The PDK used here is ASAP7 with modified .lib files: the timing, capacitance and power values were changed, while the .lef, .gds and wire RC files are unchanged. All results below are for the modified .lib, and differ from what the original PDK gives.

File: src/rtl/vga_block_renderer.sv
// Block-mode VGA scan-out: 640x480@60 timing from a 50 MHz clock with a pixel enable, reading one
// colour word per 20x20 block from memory port B. The scan geometry is parameterised.
module vga_block_renderer #(
  parameter logic [9:0] BASE_ADDR = 10'd256,
  parameter int BLOCK_PX = 20,
  parameter int COLS     = 32,
  parameter int ROWS     = 24,
  parameter int H_FP     = 16,
  parameter int H_SYNC   = 96,
  parameter int H_BP     = 48,
  parameter int V_FP     = 10,
  parameter int V_SYNC   = 2,
  parameter int V_BP     = 33
) (
  input  logic        clk,
  input  logic        reset,
  input  logic [15:0] mem_data,
  output logic [9:0]  mem_addr,
  output logic        mem_we,
  output logic        hsync,
  output logic        vsync,
  output logic [3:0]  red,
  output logic [3:0]  green,
  output logic [3:0]  blue,
  output logic        active,
  output logic        frame_start
);

  localparam int H_ACT = COLS * BLOCK_PX;
  localparam int V_ACT = ROWS * BLOCK_PX;
  localparam int H_TOT = H_ACT + H_FP + H_SYNC + H_BP;
  localparam int V_TOT = V_ACT + V_FP + V_SYNC + V_BP;
  localparam int HW = $clog2(H_TOT);
  localparam int VW = $clog2(V_TOT);
  localparam int SW = $clog2(BLOCK_PX + 1);
  localparam int CW = $clog2(COLS + 1);
  localparam int RW = $clog2(ROWS + 1);

  localparam logic [HW-1:0] H_LAST   = HW'(H_TOT - 1);
  localparam logic [HW-1:0] H_ACT_C  = HW'(H_ACT);
  localparam logic [HW-1:0] HS_START = HW'(H_ACT + H_FP);
  localparam logic [HW-1:0] HS_END   = HW'(H_ACT + H_FP + H_SYNC);
  localparam logic [VW-1:0] V_LAST   = VW'(V_TOT - 1);
  localparam logic [VW-1:0] V_ACT_C  = VW'(V_ACT);
  localparam logic [VW-1:0] V_ACT_M1 = VW'(V_ACT - 1);
  localparam logic [VW-1:0] VS_START = VW'(V_ACT + V_FP);
  localparam logic [VW-1:0] VS_END   = VW'(V_ACT + V_FP + V_SYNC);
  localparam logic [SW-1:0] SUB_LAST = SW'(BLOCK_PX - 1);
  localparam logic [CW-1:0] COL_LAST = CW'(COLS - 1);

  logic          pix_en;
  logic [HW-1:0] h_count, h_nx;
  logic [VW-1:0] v_count, v_nx;
  logic [SW-1:0] sub_x, sub_x_nx, sub_y, sub_y_nx;
  logic [CW-1:0] col, col_nx;
  logic [RW-1:0] row, row_nx, next_row;
  logic [11:0]   cur_color, color_nx;
  logic [9:0]    addr_nx;
  logic          h_wrap, v_wrap, new_block, act_nx;
  logic          unused_hi;

  assign mem_we    = 1'b0;
  assign unused_hi = ^mem_data[15:12];

  always_comb begin
    h_wrap   = (h_count == H_LAST);
    h_nx     = h_wrap ? '0 : h_count + 1'b1;
    v_wrap   = h_wrap && (v_count == V_LAST);
    v_nx     = v_wrap ? '0 : (h_wrap ? v_count + 1'b1 : v_count);

    // Block counters freeze outside the active window so col never runs past COLS-1.
    sub_x_nx = sub_x;
    col_nx   = col;
    if (h_wrap) begin
      sub_x_nx = '0;
      col_nx   = '0;
    end else if (h_nx < H_ACT_C) begin
      sub_x_nx = (sub_x == SUB_LAST) ? '0 : sub_x + 1'b1;
      col_nx   = (sub_x == SUB_LAST) ? col + 1'b1 : col;
    end

    sub_y_nx = sub_y;
    row_nx   = row;
    if (v_wrap) begin
      sub_y_nx = '0;
      row_nx   = '0;
    end else if (h_wrap && (v_nx < V_ACT_C)) begin
      sub_y_nx = (sub_y == SUB_LAST) ? '0 : sub_y + 1'b1;
      row_nx   = (sub_y == SUB_LAST) ? row + 1'b1 : row;
    end

    new_block = (h_nx < H_ACT_C) && (h_wrap || (sub_x == SUB_LAST));
    color_nx  = new_block ? mem_data[11:0] : cur_color;
    next_row  = (v_count < V_ACT_M1) ? ((sub_y == SUB_LAST) ? row + 1'b1 : row) : '0;

    // Address runs one block ahead of the displayed colour; reloaded to the next line's base in h blanking.
    addr_nx = mem_addr;
    if (h_nx == H_ACT_C)
      addr_nx = BASE_ADDR + 10'(next_row) * 10'(COLS);
    else if (new_block && (col_nx != COL_LAST))
      addr_nx = mem_addr + 10'd1;

    act_nx = (h_nx < H_ACT_C) && (v_nx < V_ACT_C);
  end

  always_ff @(posedge clk) begin
    if (reset) begin
      pix_en      <= 1'b0;
      h_count     <= '0;
      v_count     <= '0;
      sub_x       <= '0;
      col         <= '0;
      sub_y       <= '0;
      row         <= '0;
      mem_addr    <= BASE_ADDR;
      cur_color   <= '0;
      hsync       <= 1'b1;
      vsync       <= 1'b1;
      red         <= '0;
      green       <= '0;
      blue        <= '0;
      active      <= 1'b0;
      frame_start <= 1'b0;
    end else begin
      pix_en      <= ~pix_en;
      frame_start <= 1'b0;
      if (pix_en) begin
        h_count     <= h_nx;
        v_count     <= v_nx;
        sub_x       <= sub_x_nx;
        col         <= col_nx;
        sub_y       <= sub_y_nx;
        row         <= row_nx;
        mem_addr    <= addr_nx;
        cur_color   <= color_nx;
        hsync       <= !((h_nx >= HS_START) && (h_nx < HS_END));
        vsync       <= !((v_nx >= VS_START) && (v_nx < VS_END));
        active      <= act_nx;
        red         <= act_nx ? color_nx[11:8] : 4'd0;
        green       <= act_nx ? color_nx[7:4]  : 4'd0;
        blue        <= act_nx ? color_nx[3:0]  : 4'd0;
        frame_start <= (h_nx == '0) && (v_nx == '0);
      end
    end
  end

endmodule

File: config.mk
export PLATFORM = asap7
export DESIGN_NAME = vga_block_renderer
export DESIGN_NICKNAME = d
export VERILOG_FILES = /design/src/rtl/vga_block_renderer.sv
export SDC_FILE = /design/constraint.sdc
export NUM_CORES = 1
export LEC_CHECK = 0
export ABC_AREA = 0
export BUFFER_PORTS_ARGS = -buffer_cell BUFx3_ASAP7_75t_R
export CORE_MARGIN = 2
export CORE_UTILIZATION = 48
export CORNER = TC
export CTS_CLUSTER_SIZE = 10
export DETAILED_ROUTE_END_ITERATION = 7
export PLACE_DENSITY = 0.71
export SYNTH_ARGS = -nofsm -noshare
export SYNTH_HDL_FRONTEND = slang
export SYNTH_SLANG_ARGS = --single-unit
export TC_NLDM_LIB_FILES = /design/modified/asap7sc7p5t_AO_RVT_TT_nldm_211120.lib /design/modified/asap7sc7p5t_INVBUF_RVT_TT_nldm_220122.lib /design/modified/asap7sc7p5t_OA_RVT_TT_nldm_211120.lib /design/modified/asap7sc7p5t_SIMPLE_RVT_TT_nldm_211120.lib /design/modified/asap7sc7p5t_SEQ_RVT_TT_nldm_220123.lib
File: constraint.sdc
# times in ps, capacitances in fF
create_clock -name clk -period 330 [get_ports clk]
set_input_delay 82.5 -clock clk [delete_from_list [all_inputs] [get_ports clk]]
set_output_delay 82.5 -clock clk [all_outputs]
set_load 1 [all_outputs]
File: asap7_excerpts/config.mk
# Some lines of asap7/config.mk
# A value set with ?= is a default, which the design's own settings replace.
export DONT_USE_CELLS          = *x1p*_ASAP7* *xp*_ASAP7*
export DONT_USE_CELLS          += SDF* ICG*
export IO_PLACER_H             ?= M4
export IO_PLACER_V             ?= M5
export PLACE_DENSITY ?= 0.60
export MIN_ROUTING_LAYER       ?= M2
export MIN_CLK_ROUTING_LAYER   ?= M4
export MAX_ROUTING_LAYER       ?= M7
File: asap7_excerpts/tech.lef
# Some lines of asap7/lef/asap7_tech_1x_201209.lef
LAYER M2
  TYPE ROUTING ;
  DIRECTION HORIZONTAL ;
  WIDTH 0.018 ;
  PITCH 0.045 0.036 ;
END M2
LAYER M3
  TYPE ROUTING ;
  DIRECTION VERTICAL ;
  PITCH 0.036 ;
  WIDTH 0.018 ;
END M3
LAYER M4
  TYPE ROUTING ;
  DIRECTION HORIZONTAL ;
  PITCH 0.048 ;
  WIDTH 0.024 ;
END M4
LAYER M5
  TYPE ROUTING ;
  DIRECTION VERTICAL ;
  PITCH 0.048 ;
  WIDTH 0.024 ;
END M5
LAYER M6
  TYPE ROUTING ;
  DIRECTION HORIZONTAL ;
  PITCH 0.064 ;
  WIDTH 0.032 ;
END M6
LAYER M7
  TYPE ROUTING ;
  DIRECTION VERTICAL ;
  PITCH 0.064 ;
  WIDTH 0.032 ;
  TYPE ROUTING ;
  DIRECTION VERTICAL ;
END M7
# Some lines of asap7/lef/asap7sc7p5t_28_R_1x_220121a.lef
SITE asap7sc7p5t
  CLASS CORE ;
  SIZE 0.054 BY 0.270 ;
END asap7sc7p5t
File: asap7_excerpts/setRC.tcl
# Some lines of asap7/setRC.tcl
# Resistance in kohm and capacitance in fF, per um of wire. Final timing uses extracted values instead.
set_layer_rc -layer M2 -resistance 4.62311E-02 -capacitance 1.84542E-01
set_layer_rc -layer M3 -resistance 3.63251E-02 -capacitance 1.53955E-01
set_layer_rc -layer M4 -resistance 2.03083E-02 -capacitance 1.89434E-01
set_layer_rc -layer M5 -resistance 1.93005E-02 -capacitance 1.71593E-01
set_layer_rc -layer M6 -resistance 1.18619E-02 -capacitance 1.76146E-01
set_layer_rc -layer M7 -resistance 1.25311E-02 -capacitance 1.47030E-01
set_wire_rc -signal -resistance 3.23151E-02 -capacitance 1.73323E-01
set_wire_rc -clock -resistance 5.13971E-02 -capacitance 1.44549E-01
File: asap7_excerpts/modified/cells.lib
/* modified .lib (not the original values) */
/* Excerpt of the modified library that the flow read. Cells: for some kinds of gate, the type with
   the most total area after synthesis (run 1). Some cells of the worst setup path after synthesis
   (run 1) are included. Some of that path's arcs have their delay table, with only the index points
   near the path's slews and loads. Of an arc's conditions, only those that set its delay on the
   path are kept. The other tables are samples, cut to their first index points. Units and nominal
   conditions, the same in each file, are given once. Other cells, attributes and tables are
   omitted. */
/* /design/modified/asap7sc7p5t_AO_RVT_TT_nldm_211120.lib (modified) */
library (asap7sc7p5t_AO_RVT_TT_nldm_211120) {
  delay_model : table_lookup;
  capacitive_load_unit (1,ff);
  leakage_power_unit : "1pW";
  time_unit : "1ps";
  voltage_unit : "1V";
  nom_voltage : 0.7;
  lu_table_template (delay_template_7x7_x1) {
    variable_1 : input_net_transition;
    variable_2 : total_output_net_capacitance;
  }
  power_lut_template (power_template_7x7_x1) {
    variable_1 : input_transition_time;
    variable_2 : total_output_net_capacitance;
  }
  cell (AO21x1_ASAP7_75t_R) {
    area : 0.08748;
    leakage_power () {
      value : 184.426;
    }
    pin (Y) {
      direction : output;
      function : "(A1 * A2) + (B)";
      timing () {
        related_pin : "A1";
        timing_sense : positive_unate;
        timing_type : combinational;
        cell_rise (delay_template_7x7_x1) {
          index_1 ("5, 10, 20");
          index_2 ("0.72, 1.44, 2.88");
          values ( \
            "13.2945, 15.9039, 20.6454", \
            "14.1779, 16.786, 21.5232", \
            "15.8006, 18.4114, 23.1582" \
          );
        }
      }
      internal_power () {
        related_pin : "B";
        when : "(!A1 * !A2)";
        rise_power (power_template_7x7_x1) {
          index_1 ("5, 10, 20");
          index_2 ("0.72, 1.44");
          values ( \
            "0.12634, 0.131408", \
            "0.12114, 0.125921", \
            "0.116045, 0.120075" \
          );
        }
      }
    }
    pin (A1) {
      direction : input;
      capacitance : 0.45038;
      rise_capacitance : 0.45038;
      fall_capacitance : 0.443458;
    }
    pin (A2) {
      direction : input;
      capacitance : 0.461716;
      rise_capacitance : 0.461716;
      fall_capacitance : 0.461384;
    }
    pin (B) {
      direction : input;
      capacitance : 0.462297;
      rise_capacitance : 0.457253;
      fall_capacitance : 0.462297;
    }
  }
}
/* /design/modified/asap7sc7p5t_INVBUF_RVT_TT_nldm_220122.lib (modified) */
library (asap7sc7p5t_INVBUF_RVT_TT_nldm_211120) {
  lu_table_template (delay_template_7x7_x1) {
    variable_1 : input_net_transition;
    variable_2 : total_output_net_capacitance;
  }
  power_lut_template (power_template_7x7_x1) {
    variable_1 : input_transition_time;
    variable_2 : total_output_net_capacitance;
  }
  cell (BUFx2_ASAP7_75t_R) {
    area : 0.0729;
    leakage_power () {
      value : 152.797;
    }
    pin (Y) {
      direction : output;
      function : "A";
    }
    pin (A) {
      direction : input;
      capacitance : 0.406052;
      rise_capacitance : 0.406052;
      fall_capacitance : 0.406015;
    }
  }
  cell (BUFx6f_ASAP7_75t_R) {
    area : 0.1458;
    pin (Y) {
      direction : output;
      function : "A";
      timing () {
        related_pin : "A";
        timing_sense : positive_unate;
        timing_type : combinational;
        cell_fall (delay_template_7x7_x1) {
          index_1 ("10, 20");
          index_2 ("2.88, 5.76, 11.52");
          values ( \
            "20.1618, 22.7273, 27.0221", \
            "24.2369, 26.7659, 31.0612" \
          );
        }
      }
    }
    pin (A) {
      direction : input;
      capacitance : 0.914181;
      rise_capacitance : 0.913284;
      fall_capacitance : 0.914181;
    }
  }
  cell (INVx1_ASAP7_75t_R) {
    area : 0.04374;
    leakage_power () {
      value : 56.7863;
    }
    pin (Y) {
      direction : output;
      function : "!A";
      timing () {
        related_pin : "A";
        timing_sense : negative_unate;
        timing_type : combinational;
        cell_rise (delay_template_7x7_x1) {
          index_1 ("5, 10");
          index_2 ("0.72, 1.44, 2.88");
          values ( \
            "8.01229, 11.4158, 18.0676", \
            "10.0913, 13.4744, 20.083" \
          );
        }
      }
      internal_power () {
        related_pin : "A";
        rise_power (power_template_7x7_x1) {
          index_1 ("5, 10, 20");
          index_2 ("0.72, 1.44");
          values ( \
            "0.138597, 0.142223", \
            "0.13251, 0.135931", \
            "0.130376, 0.132539" \
          );
        }
      }
    }
    pin (A) {
      direction : input;
      capacitance : 0.607529;
      rise_capacitance : 0.607529;
      fall_capacitance : 0.607254;
    }
  }
}
/* /design/modified/asap7sc7p5t_OA_RVT_TT_nldm_211120.lib (modified) */
library (asap7sc7p5t_OA_RVT_TT_nldm_211120) {
  lu_table_template (delay_template_7x7_x1) {
    variable_1 : input_net_transition;
    variable_2 : total_output_net_capacitance;
  }
  cell (OA211x2_ASAP7_75t_R) {
    area : 0.11664;
    pin (Y) {
      direction : output;
      function : "(A1 * B * C) + (A2 * B * C)";
      timing () {
        related_pin : "A2";
        timing_sense : positive_unate;
        timing_type : combinational;
        cell_fall (delay_template_7x7_x1) {
          index_1 ("20, 40, 80");
          index_2 ("1.44, 2.88, 5.76");
          values ( \
            "36.5094, 40.5427, 47.0229", \
            "43.3031, 47.2864, 53.7694", \
            "54.36, 58.5474, 65.2114" \
          );
        }
      }
    }
    pin (A1) {
      direction : input;
      capacitance : 0.483211;
      rise_capacitance : 0.478292;
      fall_capacitance : 0.483211;
    }
    pin (A2) {
      direction : input;
      capacitance : 0.511739;
      rise_capacitance : 0.511484;
      fall_capacitance : 0.511739;
    }
    pin (B) {
      direction : input;
      capacitance : 0.389874;
      rise_capacitance : 0.389874;
      fall_capacitance : 0.383674;
    }
    pin (C) {
      direction : input;
      capacitance : 0.400409;
      rise_capacitance : 0.400409;
      fall_capacitance : 0.391897;
    }
  }
  cell (OAI22x1_ASAP7_75t_R) {
    area : 0.1458;
    leakage_power () {
      value : 351.888;
    }
    pin (Y) {
      direction : output;
      function : "(!A1 * !A2) + (!B1 * !B2)";
    }
    pin (A1) {
      direction : input;
      capacitance : 1.05957;
      rise_capacitance : 1.04368;
      fall_capacitance : 1.05957;
    }
    pin (A2) {
      direction : input;
      capacitance : 1.19612;
      rise_capacitance : 1.19612;
      fall_capacitance : 1.19423;
    }
    pin (B1) {
      direction : input;
      capacitance : 0.968961;
      rise_capacitance : 0.967298;
      fall_capacitance : 0.968961;
    }
    pin (B2) {
      direction : input;
      capacitance : 1.11057;
      rise_capacitance : 1.11057;
      fall_capacitance : 1.09524;
    }
  }
}
/* /design/modified/asap7sc7p5t_SIMPLE_RVT_TT_nldm_211120.lib (modified) */
library (asap7sc7p5t_SIMPLE_RVT_TT_nldm_211120) {
  lu_table_template (delay_template_7x7_x1) {
    variable_1 : input_net_transition;
    variable_2 : total_output_net_capacitance;
  }
  cell (AND3x1_ASAP7_75t_R) {
    area : 0.08748;
    leakage_power () {
      value : 186.406;
    }
    pin (Y) {
      direction : output;
      function : "(A * B * C)";
    }
    pin (A) {
      direction : input;
      capacitance : 0.666423;
      rise_capacitance : 0.665685;
      fall_capacitance : 0.666423;
    }
    pin (B) {
      direction : input;
      capacitance : 0.624907;
      rise_capacitance : 0.624907;
      fall_capacitance : 0.611444;
    }
    pin (C) {
      direction : input;
      capacitance : 0.624088;
      rise_capacitance : 0.624088;
      fall_capacitance : 0.609383;
    }
  }
  cell (AND4x2_ASAP7_75t_R) {
    area : 0.11664;
    pin (Y) {
      direction : output;
      function : "(A * B * C * D)";
      timing () {
        related_pin : "B";
        timing_sense : positive_unate;
        timing_type : combinational;
        cell_rise (delay_template_7x7_x1) {
          index_1 ("5, 10, 20, 40");
          index_2 ("1.44, 2.88");
          values ( \
            "41.1124, 46.7975", \
            "42.4274, 48.0982", \
            "45.0724, 50.7605", \
            "50.8057, 56.4792" \
          );
        }
      }
    }
    pin (A) {
      direction : input;
      capacitance : 0.671335;
      rise_capacitance : 0.670241;
      fall_capacitance : 0.671335;
    }
    pin (B) {
      direction : input;
      capacitance : 0.622805;
      rise_capacitance : 0.622805;
      fall_capacitance : 0.610451;
    }
    pin (C) {
      direction : input;
      capacitance : 0.620012;
      rise_capacitance : 0.620012;
      fall_capacitance : 0.60617;
    }
    pin (D) {
      direction : input;
      capacitance : 0.639372;
      rise_capacitance : 0.639372;
      fall_capacitance : 0.625035;
    }
  }
  cell (NAND2x1_ASAP7_75t_R) {
    area : 0.08748;
    leakage_power () {
      value : 122.256;
    }
    pin (Y) {
      direction : output;
      function : "(!A) + (!B)";
    }
    pin (A) {
      direction : input;
      capacitance : 0.910968;
      rise_capacitance : 0.910968;
      fall_capacitance : 0.877653;
    }
    pin (B) {
      direction : input;
      capacitance : 0.911105;
      rise_capacitance : 0.909736;
      fall_capacitance : 0.911105;
    }
  }
  cell (NAND2x2_ASAP7_75t_R) {
    area : 0.1458;
    pin (Y) {
      direction : output;
      function : "(!A) + (!B)";
      timing () {
        related_pin : "A";
        timing_sense : negative_unate;
        timing_type : combinational;
        cell_rise (delay_template_7x7_x1) {
          index_1 ("10, 20");
          index_2 ("1.44, 2.88");
          values ( \
            "11.6415, 14.5463", \
            "15.1767, 18.1293" \
          );
        }
      }
    }
    pin (A) {
      direction : input;
      capacitance : 1.76829;
      rise_capacitance : 1.76829;
      fall_capacitance : 1.69974;
    }
    pin (B) {
      direction : input;
      capacitance : 1.87636;
      rise_capacitance : 1.87509;
      fall_capacitance : 1.87636;
    }
  }
  cell (NOR2x1_ASAP7_75t_R) {
    area : 0.08748;
    leakage_power () {
      value : 116.529;
    }
    pin (Y) {
      direction : output;
      function : "(!A * !B)";
      timing () {
        related_pin : "A";
        timing_sense : negative_unate;
        timing_type : combinational;
        cell_rise (delay_template_7x7_x1) {
          index_1 ("5, 10");
          index_2 ("0.72, 1.44");
          values ( \
            "7.59685, 9.89336", \
            "8.8276, 11.1422" \
          );
        }
      }
    }
    pin (A) {
      direction : input;
      capacitance : 0.761034;
      rise_capacitance : 0.732445;
      fall_capacitance : 0.761034;
    }
    pin (B) {
      direction : input;
      capacitance : 0.773057;
      rise_capacitance : 0.773057;
      fall_capacitance : 0.77118;
    }
  }
  cell (OR3x1_ASAP7_75t_R) {
    area : 0.08748;
    leakage_power () {
      value : 203.5;
    }
    pin (Y) {
      direction : output;
      function : "(A) + (B) + (C)";
    }
    pin (A) {
      direction : input;
      capacitance : 0.656575;
      rise_capacitance : 0.656575;
      fall_capacitance : 0.654247;
    }
    pin (B) {
      direction : input;
      capacitance : 0.613899;
      rise_capacitance : 0.601335;
      fall_capacitance : 0.613899;
    }
    pin (C) {
      direction : input;
      capacitance : 0.614216;
      rise_capacitance : 0.60048;
      fall_capacitance : 0.614216;
    }
  }
  cell (OR5x1_ASAP7_75t_R) {
    area : 0.11664;
    pin (Y) {
      direction : output;
      function : "(A) + (B) + (C) + (D) + (E)";
      timing () {
        related_pin : "D";
        timing_sense : positive_unate;
        timing_type : combinational;
        cell_fall (delay_template_7x7_x1) {
          index_1 ("10, 20");
          index_2 ("1.44, 2.88, 5.76");
          values ( \
            "44.3252, 50.7087, 61.1595", \
            "46.0879, 52.4933, 62.9284" \
          );
        }
      }
    }
    pin (A) {
      direction : input;
      capacitance : 0.573494;
      rise_capacitance : 0.573494;
      fall_capacitance : 0.57198;
    }
    pin (B) {
      direction : input;
      capacitance : 0.52133;
      rise_capacitance : 0.508553;
      fall_capacitance : 0.52133;
    }
    pin (C) {
      direction : input;
      capacitance : 0.519487;
      rise_capacitance : 0.506343;
      fall_capacitance : 0.519487;
    }
    pin (D) {
      direction : input;
      capacitance : 0.520186;
      rise_capacitance : 0.507316;
      fall_capacitance : 0.520186;
    }
    pin (E) {
      direction : input;
      capacitance : 0.561598;
      rise_capacitance : 0.547795;
      fall_capacitance : 0.561598;
    }
  }
  cell (TIELOx1_ASAP7_75t_R) {
    area : 0.04374;
    leakage_power () {
      value : 3.14562;
    }
    pin (L) {
      direction : output;
      function : "0";
    }
  }
  cell (XNOR2x1_ASAP7_75t_R) {
    area : 0.17496;
    pin (Y) {
      direction : output;
      function : "(A * B) + (!A * !B)";
      timing () {
        related_pin : "B";
        timing_sense : positive_unate;
        timing_type : combinational;
        when : "A";
        cell_fall (delay_template_7x7_x1) {
          index_1 ("5, 10, 20");
          index_2 ("2.88, 5.76");
          values ( \
            "26.6753, 35.9429", \
            "28.6612, 37.9376", \
            "32.5241, 41.8107" \
          );
        }
      }
    }
    pin (A) {
      direction : input;
      capacitance : 1.64112;
      rise_capacitance : 1.60527;
      fall_capacitance : 1.64112;
    }
    pin (B) {
      direction : input;
      capacitance : 1.63766;
      rise_capacitance : 1.62588;
      fall_capacitance : 1.63766;
    }
  }
  cell (XNOR2x2_ASAP7_75t_R) {
    area : 0.16038;
    leakage_power () {
      value : 416.305;
    }
    pin (Y) {
      direction : output;
      function : "(A * B) + (!A * !B)";
    }
    pin (A) {
      direction : input;
      capacitance : 1.05047;
      rise_capacitance : 1.04586;
      fall_capacitance : 1.05047;
    }
    pin (B) {
      direction : input;
      capacitance : 1.01558;
      rise_capacitance : 1.01558;
      fall_capacitance : 0.902632;
    }
  }
}
/* /design/modified/asap7sc7p5t_SEQ_RVT_TT_nldm_220123.lib (modified) */
library (asap7sc7p5t_SEQ_RVT_TT_nldm_220123) {
  lu_table_template (delay_template_7x7) {
    variable_1 : input_net_transition;
    variable_2 : total_output_net_capacitance;
  }
  power_lut_template (passive_power_template_7x1) {
    variable_1 : input_transition_time;
  }
  cell (DFFHQNx1_ASAP7_75t_R) {
    area : 0.2916;
    leakage_power () {
      value : 351.498;
    }
    pin (QN) {
      direction : output;
      function : "IQN";
      timing () {
        related_pin : "CLK";
        timing_sense : non_unate;
        timing_type : rising_edge;
        cell_fall (delay_template_7x7) {
          index_1 ("5, 10, 20");
          index_2 ("0.72, 1.44, 2.88");
          values ( \
            "42.6727, 47.5914, 55.4082", \
            "44.3072, 49.2245, 57.0421", \
            "47.3823, 52.301, 60.117" \
          );
        }
      }
    }
    pin (CLK) {
      direction : input;
      capacitance : 0.541199;
      rise_capacitance : 0.540892;
      fall_capacitance : 0.541199;
      internal_power () {
        when : "(!D * !QN)";
        fall_power (passive_power_template_7x1) {
          index_1 ("5, 10");
          values ( \
            "0.717296, 0.713006" \
          );
        }
      }
    }
    pin (D) {
      direction : input;
      capacitance : 0.637057;
      rise_capacitance : 0.637057;
      fall_capacitance : 0.633505;
    }
    ff (IQN,IQNN) {
      clocked_on : "CLK";
      next_state : "!D";
    }
  }
}
(results with the modified .lib)
# The excerpt's cells in the synthesized netlist (run 1)
# synth_cells_by_type
cell	count	area_um2
DFFHQNx1	80	23.328
AO21x1	45	3.937
INVx1	72	3.149
BUFx2	38	2.770
AND3x1	31	2.712
OAI22x1	18	2.624
NAND2x1	28	2.449
OR3x1	26	2.274
XNOR2x2	14	2.245
OA211x2	16	1.866
NOR2x1	21	1.837
OR5x1	13	1.516
BUFx6f	10	1.458
AND4x2	2	0.233
XNOR2x1	1	0.175
NAND2x2	1	0.146
TIELOx1	1	0.044
types not in the excerpt (27)	145	16.548
all cells	562	69.313

# Worst setup path after synthesis (run 1), arc by arc
# No wires, ideal clock.
# synth_launch
path_type	register to register
launch_clock_arrival_ps	0.0
# synth_path_arcs
cell	pins	edges	in_slew_ps	load_cap_fF	cell_delay_ps	out_arrival_ps
DFFHQNx1	CLK->QN	rise->fall	0.0	0.91	42.4	42.4
BUFx6f	A->Y	fall->fall	19.2	4.03	24.9	67.3
OR5x1	D->Y	fall->fall	10.7	3.35	52.6	119.8
OR4x1	D->Y	fall->fall	30.4	1.64	40.7	160.6
XNOR2x1	B->Y	fall->fall	18.2	3.25	33.0	193.6
OA211x2	A2->Y	fall->fall	29.3	0.91	38.2	231.8
BUFx6f	A->Y	fall->fall	14.1	5.67	24.3	256.1
BUFx12f	A->Y	fall->fall	12.8	7.91	22.8	278.9
NAND2x2	A->Y	fall->rise	11.3	1.25	11.7	290.6
AND4x2	B->Y	rise->rise	12.6	0.64	39.9	330.6
# synth_capture
t_arrival_ps	330.6
required_time_ps	310.3
slack_ps	-20.3

(results with the modified .lib)
==> results of run 1 <==
-- power breakdown --
group / internal [uW] / switching (uW)
logic: 17.2 / 22.2
registers: 362 / 2.99
clock network: 56.8 / 108
-- final cells by class --
class / count / area, um^2
Clock inverter: 5 / 0.3645
Tie cell: 1 / 0.04374
Fill cell: 720 / 61.53
Inverter: 72 / 3.149
Sequential cell: 80 / 23.33
Clock buffer: 10 / 1.035
Tap cell: 86 / 2.508
Timing Repair Buffer: 96 / 8.602
Multi-Input combinational cell: 354 / 38.00
-- metrics by stage --
| stage | setup TNS (ps) | cell area (um^2) | power, uW | worst slack (ps) | instances |
|---|---|---|---|---|---|
| 4_1_cts | 0 | 75.96 | 570.9 | 0.01452 | 695 |
| 3_5_place_dp | -8.976 | 74.21 | 419.9 | -5.222 | 677 |
| 6_report | -24.38 | 77.03 | 569.1 | -4.109 | 704 |
| 3_3_place_gp | -3.758 | 74.21 | 419.5 | -2.916 | 677 |
| 5_1_grt | -126.9 | 77.03 | 581.5 | -9.116 | 704 |
| 2_1_floorplan | -70.40 | 69.40 | 412.0 | -19.84 | 562 |
-- routing by layer --
layer	part of all wire, %	GRT usage, %	up-vias	wire length [um]
M7	0	0	-	0
M6	0	0	0	0
M5	1.9	1.276	0	26
M4	9.7	2.489	33	130
M3	49	12.31	294	655
M2	40	14.42	2755	531
M1	-	-	2047	-
-- registers in the layout (all words and copies together), names as in the netlist, 4 cells and up --
register / flops
cur_color: 12
blue: 4
mem_addr: 10
col: 6
green: 4
red: 4
row: 5
h_count: 10
sub_x: 5
sub_y: 5
v_count: 10
-- worst register-to-register path, stage delays in order, from the launching register on --
cell and delay [ps]:
DFFHQNx1 55, OR5x1 56, BUFx3 29, OR4x1 33
XNOR2x1 29, OA211x2 48, XNOR2x2 38, AND3x2 33
-- cells by family (layout without fill, tap and decap cells) --
group,count (synthesis),count (layout)
buf+inv,128,183
other cells,1,1
simple gates,190,190
xor+xnor,19,19
compound gates,144,145
flops,80,80
-- path summary, 6_finish.rpt --
check,from,to,slack [ps],cells after the start
hold reg to reg,hsync,hsync,46,1
hold / removal,reset,v_count[2],30,2
setup reg to reg,h_count[4],sub_y[0],-4,7
setup / recovery,h_count[4],sub_y[0],-4,7
-- synthesized netlist by cell type, types with 2 or more instances --
cell / instances
BUFx2: 38
OA211x2: 16
AO22x1: 3
NOR2x1: 21
AO21x1: 45
BUFx3: 5
XOR2x2: 4
OAI21x1: 21
OR5x1: 13
NAND3x1: 2
OR3x1: 26
AO32x1: 8
OR2x2: 15
OA21x2: 12
NAND2x1: 28
AND3x1: 31
OR4x1: 18
AOI21x1: 12
AND5x1: 5
XNOR2x2: 14
DFFHQNx1: 80
BUFx6f: 10
AND4x2: 2
AND4x1: 8
OAI22x1: 18
AOI211x1: 4
INVx1: 72
AND2x2: 15
-- repair_timing --
item,in CTS,in global routing
cloned,1,0
pin swaps,3,7
setup endpoints to repair,7,12
setup buffers,2,9
resized for setup,1,4
==> flow_summary.ini, run 1 <==
[logic_synthesis]
synth_fa_ha_area_share_pct = 0
synth_nets = 580
yosys.area_share.simple_pct = 26.21
yosys-top-cells-area = DFFHQNx1 (34%), AO21x1 (5.7%), INVx1 (4.5%)
synth_ff_type = DFFHQNx1
synthArstFlopShare_pct = 0
syn_area_um2 = 69.31
netlist.area_leader.share_pct = 33.66
yosysTopAreaCell = DFFHQNx1
avgSynthCellArea_um2 = 0.1233
ys_seq_area_share_pct = 33.66
synth_warnings = 1
ys_seq_elements = 80
synth_comb_area_leader = simple AND/OR/NAND/NOR gates
synth_cells = 562
yosysUniqueCellTypes = 44
synth_compound_area_share_pct = 23.58
synth_xor_xnor_area_share_pct = 4.417

[final_layout]
drive_gt1_share_pct = 32.69
final_common_cell = BUFx3
fin_util_pct = 55.59
layout_common_cells = BUFx3 (92), DFFHQNx1 (80), INVx1 (72), AO21x1 (45), AND3x1 (31)
num-nets-final = 632
areaGrowthSynthToFinish_pct = 11.13
antenna_cells = 0

[timing]
holdWs_ps = 29.55
final_hold_viol_count = 0
tightest_slew_ps = 110.0
slew_violations = 0
fmax_mhz = 2993
setup_viol = 17
worst_slack_ps = -4.109
rsz0062_at_grt = yes
max_slew_margin_pct = 65.62
timing.final.crit_share_pct = 101.2
period_needed_ps = 334.1
finClkSkew_ps = 4.633

[detailed_routing]
wl_per_cell_um = 1.909
drc = 0
drtIter0Drc = 159
num_vias = 5129
drtAntennaViolNets = 0
wirelength_um = 1344
dr.pass1.iters = 4
vias_per_cell = 7.286

[setup_path]
crit_type = flop to flop
cpMaxStageDelayCell = OR5x1
required_ps = 391
crit_family = simple AND/OR/NAND/NOR gates
cp.arrival_ps = 396
critPathCaptureType = flop
path_max_fanout = 8
critPathMaxStageDelay_ps = 56
path_cells = OR5x1, BUFx3, OR4x1, XNOR2x1, OA211x2, XNOR2x2, AND3x2
start_kind = flop
path_buf_inv = 1

[clocking]
cts_hold_buf = 0
cts_tree = done
clk_latency_ps = 74
numClockSinks = 80
root_buffer = BUFx4
path_clk_slew_ps = 30
numCtsBuffers = 9
cts-htree-levels = 3
clockBufferDepth = 2

[placement]
hpwl_um = 993.9
port_buffers = 39
gp_congestion = 0.5711

[floorplanning]
dieArea_um2 = 256.5
coreArea_um2 = 138.6
io_pins = 45
fp.dieW_um = 16.02
placementRows = 43
dieHeight_um = 16.02
initial_core_util_pct = 50.03

[grt]
grt_pass1_wl_um = 2187
grt_max_degree = 31
grt_usage_pct = 6.293
grt_pass1_vias = 4616
globalRouteOverflowTotal = 0

[outcome]
outcome = finished, violations left
violations = negative setup slack

[power]
cellPowerDensity_mw_per_mm2 = 7388
leakage_uw = 0.1229
vdd_drop_max_mv = 3.543

[run]
drv_cap = 0

[worst_hold_path]
hold_path_class = primary input to flop
(Power assumes the default switching activity.)
==> inputs of run 2 (changes only) <==
--- a/config.mk
+++ b/config.mk
@@ -12,7 +12,7 @@
 export CORNER = TC
 export CTS_CLUSTER_SIZE = 10
 export DETAILED_ROUTE_END_ITERATION = 7
-export PLACE_DENSITY = 0.71
+export PLACE_DENSITY = 0.68
 export SYNTH_ARGS = -nofsm -noshare
 export SYNTH_HDL_FRONTEND = slang
 export SYNTH_SLANG_ARGS = --single-unit
==> constraint.sdc (replaced) <==
# times in ps, capacitances in fF
create_clock -name clk -period 340 [get_ports clk]
set_input_delay 85 -clock clk [delete_from_list [all_inputs] [get_ports clk]]
set_output_delay 85 -clock clk [all_outputs]
set_load 1 [all_outputs]
(results with the modified .lib)
==> flow_summary.ini, run 2 (synthesis gave the netlist of run 1 again) <==
[outcome]
outcome = finished clean

[placement]
hpwl_um = 998
gp_congestion = 0.5738
place_area_um2 = 74.10
port_buffers = 39

[final_layout]
antenna_cells = 0
largest_register_ffs = 12
layout_common_cells = BUFx3 (87), DFFHQNx1 (80), INVx1 (72), AO21x1 (45), AND3x1 (31)
final_common_cell = BUFx3
finalInstanceArea_um2 = 77.30
areaGrowthSynthToFinish_pct = 11.53
fin_util_pct = 55.79
multi_input_area_um2 = 37.57
regArea_um2 = 23.33
drive_gt1_share_pct = 31.98
fillers = 747
num-nets-final = 629
regMostFlops = cur_color

[worst_hold_path]
min_to = mem_addr[2]
whs_path_depth = 2
hold_path_class = primary input to flop
hp-start = reset

[clocking]
numCtsBuffers = 9
clk_latency_ps = 76
cts-htree-levels = 3
cts_tree = done
clockBufferDepth = 2
path_clk_slew_ps = 36
root_buffer = BUFx4
numClockSinks = 80

[grt]
grt_pass1_wl_um = 2149
grt_pass1_vias = 4647
grt_usage_pct = 6.247
grt_max_degree = 31
globalRouteOverflowTotal = 0

[floorplanning]
placementRows = 43
io_pins = 45
initial_core_util_pct = 50.03
dieHeight_um = 16.02
coreArea_um2 = 138.6
fp.dieW_um = 16.02
dieArea_um2 = 256.5

[setup_path]
critPathCaptureType = flop
rr_endpoint = frame_start
required_ps = 402
cpMostUsedCell = AND4x1
crit_type = flop to flop
cpMaxStageDelayCell = OR5x1
path_cells = OR5x1, BUFx6f, OR4x1, XNOR2x2, OA211x2, AND4x1, AND4x1
cp.arrival_ps = 396
worst-r2r-setup-slack_ps = 6
critPathMaxStageDelay_ps = 59
start_kind = flop
path_max_fanout = 6
worst-r2r-cell-count = 7
reg2reg_from = h_count[0]

[detailed_routing]
dr_wl_m3_um = 672
wl_per_cell_um = 1.930
routed-wl-m4_um = 106
m2_length_um = 538
num_vias = 5082
vias_per_cell = 7.239
drtIter0Drc = 154
drc = 0
dr.pass1.iters = 6
wirelength_um = 1355
drtAntennaViolNets = 0

[timing]
finClkSkew_ps = 6.077
max_slew_margin_pct = 66.15
tightest_slew_ps = 108.3
fmax_mhz = 2991
period_needed_ps = 334.4
timing.final.crit_share_pct = 98.34
setup_viol = 0
final_hold_viol_count = 0
slew_violations = 0

[power]
switching_share_pct = 25.96
power.net_switching_uw = 149.6
combPwrFrac_pct = 6.6
intPower_uw = 426.4
leakage_uw = 0.1231
p_seq_share_pct = 61.4
vdd_drop_max_mv = 3.367
p_clk_share_pct = 32.0
cellPowerDensity_mw_per_mm2 = 7452

[run]
drv_cap = 0
[run 2: cell types whose count changed in the layout (fill, tap and decap cells not counted), sizes merged]
cell | previous run | this run
BUF | 106 | 103
OA211 | 17 | 16
CKINVDC | 0 | 2
[run 2: how the worst max path moves through the flow]
stage | from | end | slack [ps]
after floorplan | v_count[3] | sub_y[4] | -10
after global placement | h_count[4] | frame_start | 7
after detailed placement | h_count[4] | frame_start | 6
after CTS | h_count[4] | frame_start | 3
after global routing | h_count[0] | frame_start | -0.5
final | h_count[0] | frame_start | 6
[run 2: metal layers]
metal	GRT usage [%]	vias to the layer above	share of wire, %
M3	12.70	251	50
M1	-	2040	-
M5	2.086	0	2.7
M4	1.961	42	7.8
M2	13.51	2749	40
M7	0	-	0
M6	0	0	0
[run 2: power by group through the flow]
stage	combinational [uW]	sequential (uW)	clock, uW
finish	37.8	354	185
floorplan	31.2	369	0
CTS	38.1	354	186
detailed placement	37.9	370	0
global route	39.9	354	194
global placement	37.5	370	0
[run 2: cell type report]
| cell class | count | area share (%) |
|---|---|---|
| Multi-Input combinational cell | 353 | 48.60 |
| Sequential cell | 80 | 30.18 |
| Timing Repair Buffer | 94 | 11.17 |
| Inverter | 72 | 4.074 |
| Tap cell | 86 | 3.244 |
| Clock inverter | 7 | 1.490 |
| Clock buffer | 9 | 1.188 |
| Tie cell | 1 | 0.05658 |
[run 2: what timing repair did]
action                                  in CTS  in global routing
setup buffers                                0                 11
hold buffers                                 0                  0
endpoints found under the setup margin       0                  2
resized for setup                            0                  2
[run 2: through the flow]
stage          setup TNS, ps  hold slack (ps)  worst slack, ps  std cells  total power, uW
2_1_floorplan         -12.10            44.74           -9.839        562            399.9
3_3_place_gp               0            46.38            7.460        675            407.0
3_5_place_dp               0            46.48            6.206        675            407.5
4_1_cts                    0            28.20            2.559        691            578.2
5_1_grt              -0.4995            26.64          -0.4995        702            587.6
6_report                   0            30.18            5.636        702            576.1
[run 2: critical path, delay by kind of cell (launching register included)]
family | cells | cell delay (ps)
AND/OR/NAND/NOR | 4 | 172
AO/OA/AOI/OAI | 1 | 29
flip-flops | 1 | 54
buffers and inverters | 1 | 32
XOR/XNOR | 1 | 34
